Note: the PDK is modified. The flow below ran on IHP SG13G2 with a modified .lib file, in which the cells' delays, pin capacitances and power were randomly rescaled. The results are therefore not those of the original IHP SG13G2. The other PDK files (.lef, .gds, wire RC) are unchanged.

<file path="src/rtl/inertial_interface.sv">
// inertial_interface: brings up the 6-axis IMU over SPI, then reads
// pitch rate and Z accel on each data-ready interrupt.
module inertial_interface #(
  parameter int INIT_WAIT_W = 16
) (
  input  logic        clk,
  input  logic        rst_n,
  input  logic        INT,
  input  logic        done,
  input  logic [15:0] rd_data,
  output logic        wrt,
  output logic [15:0] cmd,
  output logic [15:0] ptch_rt,
  output logic [15:0] AZ,
  output logic        vld
);

  localparam logic [3:0] PWRUP = 4'd0;
  localparam logic [3:0] INIT1 = 4'd1;
  localparam logic [3:0] INIT2 = 4'd2;
  localparam logic [3:0] INIT3 = 4'd3;
  localparam logic [3:0] INIT4 = 4'd4;
  localparam logic [3:0] IDLE  = 4'd5;
  localparam logic [3:0] RD_PL = 4'd6;
  localparam logic [3:0] RD_PH = 4'd7;
  localparam logic [3:0] RD_AL = 4'd8;
  localparam logic [3:0] RD_AH = 4'd9;

  localparam logic [INIT_WAIT_W-1:0] TMR_ONE =
    {{(INIT_WAIT_W-1){1'b0}}, 1'b1};

  logic [3:0]             state;
  logic [INIT_WAIT_W-1:0] timer;
  logic                   int_ff1;
  logic                   int_ff2;
  logic                   int_ff3;
  logic                   int_rise;
  logic [7:0]             pl;
  logic [7:0]             ph;
  logic [7:0]             al;

  // Two-flop synchronizer on INT plus a registered rising-edge detect.
  always_ff @(posedge clk or negedge rst_n) begin
    if (!rst_n) begin
      int_ff1  <= 1'b0;
      int_ff2  <= 1'b0;
      int_ff3  <= 1'b0;
      int_rise <= 1'b0;
    end else begin
      int_ff1  <= INT;
      int_ff2  <= int_ff1;
      int_ff3  <= int_ff2;
      int_rise <= int_ff2 & ~int_ff3;
    end
  end

  // Sequencer: power-up wait, init writes, then 4-byte reads per interrupt.
  always_ff @(posedge clk or negedge rst_n) begin
    if (!rst_n) begin
      state   <= PWRUP;
      timer   <= '0;
      wrt     <= 1'b0;
      cmd     <= 16'h0000;
      ptch_rt <= 16'h0000;
      AZ      <= 16'h0000;
      vld     <= 1'b0;
      pl      <= 8'h00;
      ph      <= 8'h00;
      al      <= 8'h00;
    end else begin
      wrt <= 1'b0;
      vld <= 1'b0;
      case (state)
        PWRUP: begin
          if (&timer) begin
            state <= INIT1;
            wrt   <= 1'b1;
            cmd   <= 16'h0D02;
          end else begin
            timer <= timer + TMR_ONE;
          end
        end
        INIT1: if (done) begin
          state <= INIT2;
          wrt   <= 1'b1;
          cmd   <= 16'h1053;
        end
        INIT2: if (done) begin
          state <= INIT3;
          wrt   <= 1'b1;
          cmd   <= 16'h1150;
        end
        INIT3: if (done) begin
          state <= INIT4;
          wrt   <= 1'b1;
          cmd   <= 16'h1460;
        end
        INIT4: if (done) begin
          state <= IDLE;
        end
        IDLE: if (int_rise) begin
          state <= RD_PL;
          wrt   <= 1'b1;
          cmd   <= 16'hA200;
        end
        RD_PL: if (done) begin
          pl    <= rd_data[7:0];
          state <= RD_PH;
          wrt   <= 1'b1;
          cmd   <= 16'hA300;
        end
        RD_PH: if (done) begin
          ph    <= rd_data[7:0];
          state <= RD_AL;
          wrt   <= 1'b1;
          cmd   <= 16'hAC00;
        end
        RD_AL: if (done) begin
          al    <= rd_data[7:0];
          state <= RD_AH;
          wrt   <= 1'b1;
          cmd   <= 16'hAD00;
        end
        RD_AH: if (done) begin
          state   <= IDLE;
          ptch_rt <= {ph, pl};
          AZ      <= {rd_data[7:0], al};
          vld     <= 1'b1;
        end
        default: state <= PWRUP;
      endcase
    end
  end

endmodule

</file>
<file path="config.mk">
export PLATFORM = ihp-sg13g2
export DESIGN_NAME = inertial_interface
export DESIGN_NICKNAME = d
export VERILOG_FILES = /design/src/rtl/inertial_interface.sv
export SDC_FILE = /design/constraint.sdc
export NUM_CORES = 1
export LEC_CHECK = 0
export BUFFER_PORTS_ARGS = -buffer_cell sg13g2_buf_2
export CORE_MARGIN = 35
export CORE_UTILIZATION = 50
export DETAILED_ROUTE_END_ITERATION = 6
export HOLD_SLACK_MARGIN = 0.03
export LIB_FILES = /design/modified/sg13g2_stdcell_typ_1p20V_25C.lib
export PLACE_DENSITY_LB_ADDON = 0.1
export SYNTH_ARGS = -nofsm -noshare
export SYNTH_HDL_FRONTEND = slang
export SYNTH_SLANG_ARGS = --single-unit
</file>
<file path="constraint.sdc">
create_clock -name clk -period 1.91 [get_ports clk]
set_clock_uncertainty 0.2 [all_clocks]
set_input_delay 0.191 -clock clk [delete_from_list [all_inputs] [get_ports clk]]
set_output_delay 0.191 -clock clk [all_outputs]
set_load 0.01 [all_outputs]
</file>
<file path="ihp-sg13g2_excerpts/config.mk">
# Excerpt of ihp-sg13g2/config.mk
# A value set with ?= is a default, which the design's own settings replace.
export DONT_USE_CELLS += \
sg13g2_lgcp_1 \
sg13g2_sighold \
sg13g2_slgcp_1 \
sg13g2_dfrbp_2
export IO_PLACER_V ?= Metal2
export IO_PLACER_H ?= Metal3
export MIN_ROUTING_LAYER    ?= Metal2
export MAX_ROUTING_LAYER    ?= Metal5
</file>
<file path="ihp-sg13g2_excerpts/tech.lef">
# Excerpt of ihp-sg13g2/lef/sg13g2_tech.lef
LAYER Metal1
  TYPE ROUTING ;
  DIRECTION HORIZONTAL ;
  PITCH 0.42 ;
  WIDTH 0.16 ;
END Metal1
LAYER Metal2
  TYPE ROUTING ;
  DIRECTION VERTICAL ;
  PITCH 0.48 ;
  WIDTH 0.20 ;
END Metal2
LAYER Metal3
  TYPE ROUTING ;
  DIRECTION HORIZONTAL ;
  PITCH 0.42 ;
  WIDTH 0.20 ;
END Metal3
LAYER Metal4
  TYPE ROUTING ;
  DIRECTION VERTICAL ;
  PITCH 0.48 ;
  WIDTH 0.20 ;
END Metal4
LAYER Metal5
  TYPE ROUTING ;
  DIRECTION HORIZONTAL ;
  PITCH 0.42 ;
  WIDTH 0.20 ;
END Metal5
# Excerpt of ihp-sg13g2/lef/sg13g2_stdcell.lef
SITE CoreSite
  CLASS CORE ;
  SIZE 0.48 BY 3.78 ;
END CoreSite
</file>
<file path="ihp-sg13g2_excerpts/setRC.tcl">
# Excerpt of ihp-sg13g2/setRC.tcl
# kohm/um and pF/um, for estimates until the routed wires are extracted.
set_layer_rc -layer Metal2 -resistance 2.53519E-03 -capacitance 1.69121E-04
set_layer_rc -layer Metal3 -resistance 1.54329E-03 -capacitance 1.82832E-04
set_layer_rc -layer Metal4 -resistance 6.31424E-04 -capacitance 1.66454E-04
set_layer_rc -layer Metal5 -resistance 6.84051E-04 -capacitance 8.57431E-05
set_wire_rc -signal -resistance 2.07259E-03 -capacitance 1.73072E-04
set_wire_rc -clock -resistance 2.48603E-03 -capacitance 1.44812E-04
</file>
<file path="ihp-sg13g2_excerpts/modified/cells.lib">
/* Modified .lib (not the original IHP SG13G2 values) */
/* An excerpt, not the whole library; the values are the modified ones that the flow read. Cells:
   for some kinds of gate, the type with the most total area after synthesis. Some cells of the
   worst setup path after synthesis are included. Delay tables are given for some arcs of that path,
   cut to the rows and columns near its slews and loads. Of an arc's conditions, only those that set
   its delay on the path are kept. Further tables are examples, with their first few index points
   only. Other cells, attributes and tables are omitted. */
/* /design/modified/sg13g2_stdcell_typ_1p20V_25C.lib (modified) */
library (sg13g2_stdcell_typ_1p20V_25C) {
  delay_model : table_lookup;
  capacitive_load_unit (1,pf);
  leakage_power_unit : "1pW";
  time_unit : "1ns";
  voltage_unit : "1V";
  nom_voltage : 1.2;
  power_lut_template (POWER_7x7ds1) {
    variable_1 : input_transition_time;
    variable_2 : total_output_net_capacitance;
  }
  lu_table_template (TIMING_DELAY_7x7ds1) {
    variable_1 : input_net_transition;
    variable_2 : total_output_net_capacitance;
  }
  power_lut_template (passive_POWER_7x1ds1) {
    variable_1 : input_transition_time;
  }
  cell (sg13g2_a21oi_1) {
    area : 9.072;
    cell_leakage_power : 60.6728;
    pin (Y) {
      direction : "output";
      function : "!((A1*A2)+B1)";
      timing () {
        related_pin : "A1";
        timing_sense : negative_unate;
        timing_type : combinational;
        cell_rise (TIMING_DELAY_7x7ds1) {
          index_1 ("0.0186, 0.0966");
          index_2 ("0.001, 0.0234, 0.039");
          values ( \
            "0.0572304, 0.218018, 0.327858", \
            "0.0886303, 0.257618, 0.367975" \
          );
        }
      }
      internal_power () {
        related_pin : "B1";
        rise_power (POWER_7x7ds1) {
          index_1 ("0.0186, 0.0966");
          index_2 ("0.001, 0.0234, 0.039");
          values ( \
            "0.00138901, 0.00166615, 0.00164058", \
            "0.00135219, 0.00151201, 0.00154175" \
          );
        }
      }
    }
    pin (A1) {
      direction : "input";
      capacitance : 0.00415921;
    }
    pin (A2) {
      direction : "input";
      capacitance : 0.0042083;
    }
    pin (B1) {
      direction : "input";
      capacitance : 0.00397204;
    }
  }
  cell (sg13g2_and4_1) {
    area : 14.5152;
    cell_leakage_power : 145.833;
    pin (X) {
      direction : "output";
      function : "(A*B*C*D)";
      timing () {
        related_pin : "A";
        timing_sense : positive_unate;
        timing_type : combinational;
        cell_rise (TIMING_DELAY_7x7ds1) {
          index_1 ("0.0186, 0.0966, 0.174");
          index_2 ("0.001, 0.0234, 0.039");
          values ( \
            "0.127437, 0.220248, 0.271284", \
            "0.161123, 0.254703, 0.305648", \
            "0.188636, 0.283242, 0.334527" \
          );
        }
      }
    }
    pin (A) {
      direction : "input";
      capacitance : 0.00239347;
    }
    pin (B) {
      direction : "input";
      capacitance : 0.00252075;
    }
    pin (C) {
      direction : "input";
      capacitance : 0.0025161;
    }
    pin (D) {
      direction : "input";
      capacitance : 0.00252414;
    }
  }
  cell (sg13g2_buf_1) {
    area : 7.2576;
    cell_leakage_power : 57.3648;
    pin (X) {
      direction : "output";
      function : "A";
      timing () {
        related_pin : "A";
        timing_sense : positive_unate;
        timing_type : combinational;
        cell_rise (TIMING_DELAY_7x7ds1) {
          index_1 ("0.0186, 0.0966");
          index_2 ("0.001, 0.0234");
          values ( \
            "0.0581501, 0.134919", \
            "0.0970799, 0.174597" \
          );
        }
      }
    }
    pin (A) {
      direction : "input";
      capacitance : 0.00305558;
    }
  }
  cell (sg13g2_dfrbpq_1) {
    area : 48.9888;
    cell_leakage_power : 301.204;
    pin (Q) {
      direction : "output";
      function : "IQ";
      timing () {
        related_pin : "CLK";
        timing_sense : non_unate;
        timing_type : rising_edge;
        cell_rise (TIMING_DELAY_7x7ds1) {
          index_1 ("0.0186, 0.0966");
          index_2 ("0.0234, 0.039");
          values ( \
            "0.274729, 0.328441", \
            "0.32203, 0.375886" \
          );
        }
      }
    }
    pin (CLK) {
      direction : "input";
      capacitance : 0.00407143;
      internal_power () {
        rise_power (passive_POWER_7x1ds1) {
          index_1 ("0.0186, 0.0966");
          values ( \
            "0.0082851, 0.00799537" \
          );
        }
      }
    }
    pin (D) {
      direction : "input";
      capacitance : 0.00208684;
    }
    pin (RESET_B) {
      direction : "input";
      capacitance : 0.00747739;
    }
    ff (IQ,IQN) {
      clear : "RESET_B'";
      clocked_on : "CLK";
      next_state : "D";
    }
  }
  cell (sg13g2_inv_1) {
    area : 5.4432;
    cell_leakage_power : 39.062;
    pin (Y) {
      direction : "output";
      function : "!(A)";
    }
    pin (A) {
      direction : "input";
      capacitance : 0.00278143;
    }
  }
  cell (sg13g2_inv_2) {
    area : 7.2576;
    pin (Y) {
      direction : "output";
      function : "!(A)";
      timing () {
        related_pin : "A";
        timing_sense : negative_unate;
        timing_type : combinational;
        cell_fall (TIMING_DELAY_7x7ds1) {
          index_1 ("0.174, 0.3294");
          index_2 ("0.001, 0.0468, 0.078");
          values ( \
            "0.0622952, 0.219225, 0.283637", \
            "0.0782026, 0.29272, 0.375569" \
          );
        }
      }
    }
    pin (A) {
      direction : "input";
      capacitance : 0.00550463;
    }
  }
  cell (sg13g2_mux2_1) {
    area : 18.144;
    cell_leakage_power : 243.876;
    pin (X) {
      direction : "output";
      function : "(!S*A0)+(S*A1)";
      timing () {
        related_pin : "S";
        timing_sense : negative_unate;
        timing_type : combinational;
        when : "(A0 * !A1)";
        cell_fall (TIMING_DELAY_7x7ds1) {
          index_1 ("0.6408, 1.263");
          index_2 ("0.001, 0.0234, 0.039");
          values ( \
            "0.332837, 0.414683, 0.459811", \
            "0.409495, 0.492232, 0.537311" \
          );
        }
      }
      internal_power () {
        related_pin : "S";
        rise_power (POWER_7x7ds1) {
          index_1 ("0.0186, 0.0966");
          index_2 ("0.001, 0.0234");
          values ( \
            "0.00653527, 0.00680931", \
            "0.00646951, 0.00672965" \
          );
        }
      }
    }
    pin (A0) {
      direction : "input";
      capacitance : 0.00392058;
    }
    pin (A1) {
      direction : "input";
      capacitance : 0.0040673;
    }
    pin (S) {
      direction : "input";
      capacitance : 0.00712094;
    }
  }
  cell (sg13g2_nand2_1) {
    area : 7.2576;
    cell_leakage_power : 45.4975;
    pin (Y) {
      direction : "output";
      function : "!(A*B)";
      timing () {
        related_pin : "A";
        timing_sense : negative_unate;
        timing_type : combinational;
        cell_rise (TIMING_DELAY_7x7ds1) {
          index_1 ("0.0186, 0.0966, 0.174");
          index_2 ("0.001, 0.0234, 0.039");
          values ( \
            "0.027716, 0.10597, 0.158717", \
            "0.0533208, 0.158006, 0.212635", \
            "0.0660987, 0.199236, 0.260389" \
          );
        }
      }
    }
    pin (A) {
      direction : "input";
      capacitance : 0.00383829;
    }
    pin (B) {
      direction : "input";
      capacitance : 0.0039609;
    }
  }
  cell (sg13g2_nor2_1) {
    area : 7.2576;
    cell_leakage_power : 44.7787;
    pin (Y) {
      direction : "output";
      function : "!(A+B)";
    }
    pin (A) {
      direction : "input";
      capacitance : 0.00383126;
    }
    pin (B) {
      direction : "input";
      capacitance : 0.00367802;
    }
  }
  cell (sg13g2_nor4_2) {
    area : 21.7728;
    pin (Y) {
      direction : "output";
      function : "!(A+B+C+D)";
      timing () {
        related_pin : "B";
        timing_sense : negative_unate;
        timing_type : combinational;
        cell_rise (TIMING_DELAY_7x7ds1) {
          index_1 ("0.0966, 0.174");
          index_2 ("0.0468, 0.078");
          values ( \
            "0.783183, 1.13816", \
            "0.823953, 1.17968" \
          );
        }
      }
    }
    pin (A) {
      direction : "input";
      capacitance : 0.00725619;
    }
    pin (B) {
      direction : "input";
      capacitance : 0.00720362;
    }
    pin (C) {
      direction : "input";
      capacitance : 0.0071468;
    }
    pin (D) {
      direction : "input";
      capacitance : 0.0069728;
    }
  }
  cell (sg13g2_o21ai_1) {
    area : 9.072;
    cell_leakage_power : 97.5128;
    pin (Y) {
      direction : "output";
      function : "!((A1+A2)*B1)";
      timing () {
        related_pin : "A1";
        timing_sense : negative_unate;
        timing_type : combinational;
        cell_rise (TIMING_DELAY_7x7ds1) {
          index_1 ("0.0186, 0.0966, 0.174");
          index_2 ("0.001, 0.0234, 0.039");
          values ( \
            "0.116973, 0.391347, 0.579222", \
            "0.16686, 0.448056, 0.636426", \
            "0.199297, 0.496589, 0.685648" \
          );
        }
      }
    }
    pin (A1) {
      direction : "input";
      capacitance : 0.00451788;
    }
    pin (A2) {
      direction : "input";
      capacitance : 0.0044764;
    }
    pin (B1) {
      direction : "input";
      capacitance : 0.0043009;
    }
  }
  cell (sg13g2_or2_1) {
    area : 9.072;
    cell_leakage_power : 95.3628;
    pin (X) {
      direction : "output";
      function : "(A+B)";
      timing () {
        related_pin : "A";
        timing_sense : positive_unate;
        timing_type : combinational;
        cell_rise (TIMING_DELAY_7x7ds1) {
          index_1 ("0.0186, 0.0966, 0.174");
          index_2 ("0.001, 0.0234, 0.039");
          values ( \
            "0.062567, 0.135799, 0.184009", \
            "0.103819, 0.177631, 0.225901", \
            "0.130422, 0.205199, 0.253423" \
          );
        }
      }
    }
    pin (A) {
      direction : "input";
      capacitance : 0.00241938;
    }
    pin (B) {
      direction : "input";
      capacitance : 0.00225118;
    }
  }
  cell (sg13g2_tielo) {
    area : 7.2576;
    cell_leakage_power : 57.2695;
    pin (L_LO) {
      direction : "output";
      function : "0";
    }
  }
  cell (sg13g2_xnor2_1) {
    area : 14.5152;
    cell_leakage_power : 183.081;
    pin (Y) {
      direction : "output";
      function : "!(A^B)";
      timing () {
        related_pin : "A";
        timing_sense : non_unate;
        timing_type : combinational;
        cell_rise (TIMING_DELAY_7x7ds1) {
          index_1 ("0.0186, 0.0966");
          index_2 ("0.001, 0.0234");
          values ( \
            "0.102265, 0.35046", \
            "0.154043, 0.410936" \
          );
        }
      }
    }
    pin (A) {
      direction : "input";
      capacitance : 0.00601532;
    }
    pin (B) {
      direction : "input";
      capacitance : 0.00544449;
    }
  }
}
</file>
(results with the modified .lib)
The excerpt's cells in the synthesized netlist
{"cell_type": "dfrbpq_1", "count": 92, "total_area_um2": 4507.0}
{"cell_type": "mux2_1", "count": 57, "total_area_um2": 1034.2}
{"cell_type": "a21oi_1", "count": 15, "total_area_um2": 136.1}
{"cell_type": "xnor2_1", "count": 9, "total_area_um2": 130.6}
{"cell_type": "nor2_1", "count": 17, "total_area_um2": 123.4}
{"cell_type": "nand2_1", "count": 13, "total_area_um2": 94.3}
{"cell_type": "o21ai_1", "count": 10, "total_area_um2": 90.7}
{"cell_type": "and4_1", "count": 4, "total_area_um2": 58.1}
{"cell_type": "buf_1", "count": 8, "total_area_um2": 58.1}
{"cell_type": "inv_1", "count": 8, "total_area_um2": 43.5}
{"cell_type": "nor4_2", "count": 2, "total_area_um2": 43.5}
{"cell_type": "or2_1", "count": 3, "total_area_um2": 27.2}
{"cell_type": "inv_2", "count": 3, "total_area_um2": 21.8}
{"cell_type": "tielo", "count": 1, "total_area_um2": 7.3}
{"cell_type": "other types (18)", "count": 61, "total_area_um2": 687.5}
{"cell_type": "total", "count": 303, "total_area_um2": 7063.3}

Worst setup path after synthesis, arc by arc
OpenSTA, ideal clock, no wires.
{"block": "synth_path_start", "path_type": "register to register", "launch_clk_at_ns": 0.0000}
{"cell_type": "dfrbpq_1", "pins": "CLK to Q", "edges": "rise to rise", "input_transition_ns": 0.0000, "load_pF": 0.0333, "cell_delay_ns": 0.2976, "out_arrival_ns": 0.2976}
{"cell_type": "inv_2", "pins": "A to Y", "edges": "rise to fall", "input_transition_ns": 0.1771, "load_pF": 0.0226, "cell_delay_ns": 0.1372, "out_arrival_ns": 0.4347}
{"cell_type": "nor4_2", "pins": "B to Y", "edges": "fall to rise", "input_transition_ns": 0.0986, "load_pF": 0.0575, "cell_delay_ns": 0.9058, "out_arrival_ns": 1.3406}
{"cell_type": "mux2_1", "pins": "S to X", "edges": "rise to fall", "input_transition_ns": 1.0177, "load_pF": 0.0021, "cell_delay_ns": 0.3833, "out_arrival_ns": 1.7239}
{"block": "synth_path_end", "t_arrival_ns": 1.7239, "required_ns": 1.5472, "setup_slack_ns": -0.1767}

(results with the modified .lib)
==> results.txt <==
status -> finished, violations left
failing checks -> max-fanout violations, negative setup slack
Max Fclk -> 522 MHz
hold path cells -> 0
share of cells above drive strength 1 -> 29.5%
flops & latches, synth -> 92
FF/Latch Area -> 4510 um^2
Yosys top cell by area -> dfrbpq_1
P_int -> 3.75 mW
Tap Cells -> 0
Final min period -> 1.92 ns
Hold/Removal Path Class -> reg2reg
routing usage on Metal4 -> 0%
initial antenna violation count -> 0
final std cells w/o fill -> 464
final WL -> 12600 um
Die Area -> 35700 um^2
WP data required -> 2.03 ns
H-tree levels -> 4
setup_tns -> -0.00679 ns
post-synth cell types -> 32
Reg clk slew, reported paths -> 0.05 ns
# diodes -> 0
first-pass iteration count of the detailed router -> 4
Clock power frac -> 20.2%
CTS Buffer Depth -> 2
Sw Ratio -> 32.6%
grt Metal3 use -> 8.84%
Synth Warn # -> 1
Logic pwr share -> 27.5%
global-route wire length before repair -> 19600 um
Mapped Cells -> 303
Synth top cells by count -> dfrbpq_1, mux2_1, nor2_1, a21oi_1, nand2_1
Setup WS pre-CTS -> -0.0201 ns
Max-slew headroom -> 86.4%
WHS Endpoint -> int_ff2
placed cell areas -> 8040 um^2
DIE WIDTH -> 189 um
crit share post-route -> 100%
Metal2 Resource Use GR -> 10.4%
vias in the first global route -> 2945
Clock Sinks -> 92
sequential share of power -> 52.3%
multi-input logic area -> 2380 um^2
via count -> 2675
GRT Resource Usage Total -> 4.79%
final net count -> 471
RSZ-0062 raised after global routing -> true
wire per inst -> 27.1 um
VDD IR max -> 5.02 mV
Max Cap Violations -> 0
Top FF cell, synth -> dfrbpq_1
DRC Markers -> 0
core area -> 13400 um^2
endpoints failing setup -> 1
Fill cells -> 624
Sw Pwr -> 1.81 mW
CTS root buffer -> buf_4
drt via density -> 5.77
insertion delay to the later sink of the worst-skew pair -> 0.46 ns
DR iter-0 viols -> 85
CP arrival -> 2.04 ns
GRT Residual Overflow -> 0
Pwr Density -> 621 nW/um^2
final worst hold slack -> 0.0585 ns
top cells by area, synth -> dfrbpq_1, mux2_1, a21oi_1
port bufs -> 57
area grow syn2layout -> 26.7%
Syn Area/Cell -> 23.3 um^2
most frequent cell after synthesis -> dfrbpq_1
Die Ht -> 189 um
clock tree from TritonCTS -> done
max-fanout violation count -> 1
final instance area -> 8950 um^2
gp weighted congestion -> 0.532
Slew @ Worst Pin -> 0.341 ns
Final Hold Vio Count -> 0
dpl hpwl -> 9440 um
worst r2r path cells -> 9
Routed Antenna Nets -> 0
Leakage -> 299 nW
placed cells -> 412
crit-path max FO -> 5
final worst setup slack -> -0.00679 ns
Reg2Reg Capture Point -> cmd[5]
CTS Buf Count -> 17
critical path type -> reg2reg
GRT busiest layer -> Metal2
Reg-to-Reg Start -> state[1]
Placement Rows -> 30
Final Slew Violations -> 0
Initial Utilization -> 52.5%
Synth top area share -> 63.8%
I/O pin count -> 70
Setup crit start kind -> flip-flop
mapped cell area -> 7060 um^2
CP Capture Type -> flip-flop
largest net degree at the start of global routing -> 17
critical hold path startpoint -> int_ff1
flop2flop setup slack -> -0.007 ns
register area share after synthesis -> 63.8%
[state kept, by name, indices dropped and copies added (netlist names)]
name and count:
AZ 16, ptch_rt 16, timer 16, cmd 10
al 8, ph 8, pl 8, state 4
int_ff1 1, int_ff2 1, int_ff3 1, int_rise 1
vld 1, wrt 1
[layout by cell type, fill, tap and decap left out, types with 9 or more instances in the layout]
cell,n
dfrbpq_1,88
buf_2,72
mux2_1,57
buf_1,48
buf_8,23
inv_1,18
a21oi_1,14
nor2_1,12
nand2_1,10
o21ai_1,10
dlygate4sd3_1,10
xnor2_1,9
buf_4,9
[metrics by stage]
| stage | power, mW | utilization, % |
|---|---|---|
| after global routing | 5.89 | 66.6 |
| after CTS | 5.55 | 65.3 |
| after detailed placement | 4.37 | 59.8 |
| after global placement | 4.34 | 59.8 |
| after floorplan | 3.72 | - |
| final | 5.56 | 66.6 |
[power by group through the flow]
stage	clock network [mW]	registers (mW)	logic, mW
6_report	1.12	2.91	1.53
5_1_grt	1.22	2.96	1.71
4_1_cts	1.15	2.91	1.49
3_5_place_dp	0	2.94	1.42
3_3_place_gp	0	2.93	1.41
2_1_floorplan	0	2.98	0.732
[worst max-delay path by stage]
stage               cells past startpoint  startpoint       end
floorplan                               3    state[3]     pl[0]
global placement                        6    state[0]     ph[6]
detailed placement                      8    state[2]    cmd[1]
CTS                                     7    state[2]  timer[7]
global route                            6    state[1]  timer[9]
finish                                  9    state[1]    cmd[5]
[metal layers]
metal | vias up | share of wire (%) | wire [um]
Metal5 | - | 0 | 0
Metal4 | 0 | 0.60 | 76
Metal3 | 24 | 50 | 6270
Metal2 | 1216 | 50 | 6250
Metal1 | 1435 | - | -
[critical path, cell delays in order, from the launching register on]
cell      delay (ns)
dfrbpq_2        0.27
buf_1           0.12
nor2_2          0.10
a21o_1          0.17
a221oi_1        0.19
buf_2           0.19
nand3_1         0.18
buf_1           0.13
buf_1           0.09
a21o_1          0.14
[cell families after synthesis]
kind of cell / synth area share, %
flops: 63.8
mux: 14.6
xor+xnor: 3.08
buf+inv: 3.08
compound gates: 5.26
other cells: 0.103
simple gates: 10.0
[final cells by class]
cell class	count	area share [%]
clock buffer	21	5.03
tie	4	0.324
multi-input combinational	182	26.6
clock inverter	11	0.669
timing repair buffer	142	16.0
inverter	12	0.912
sequential	92	50.4
[timing repair]
item                                    in CTS  in global routing
setup buffers                                4                  6
gates resized for setup                     11                 22
pin swaps                                    1                 13
hold endpoints to repair                    34                  0
endpoints found under the setup margin      17                 60
hold buffers                                10                  0
Power figures use the tool's default switching activity.
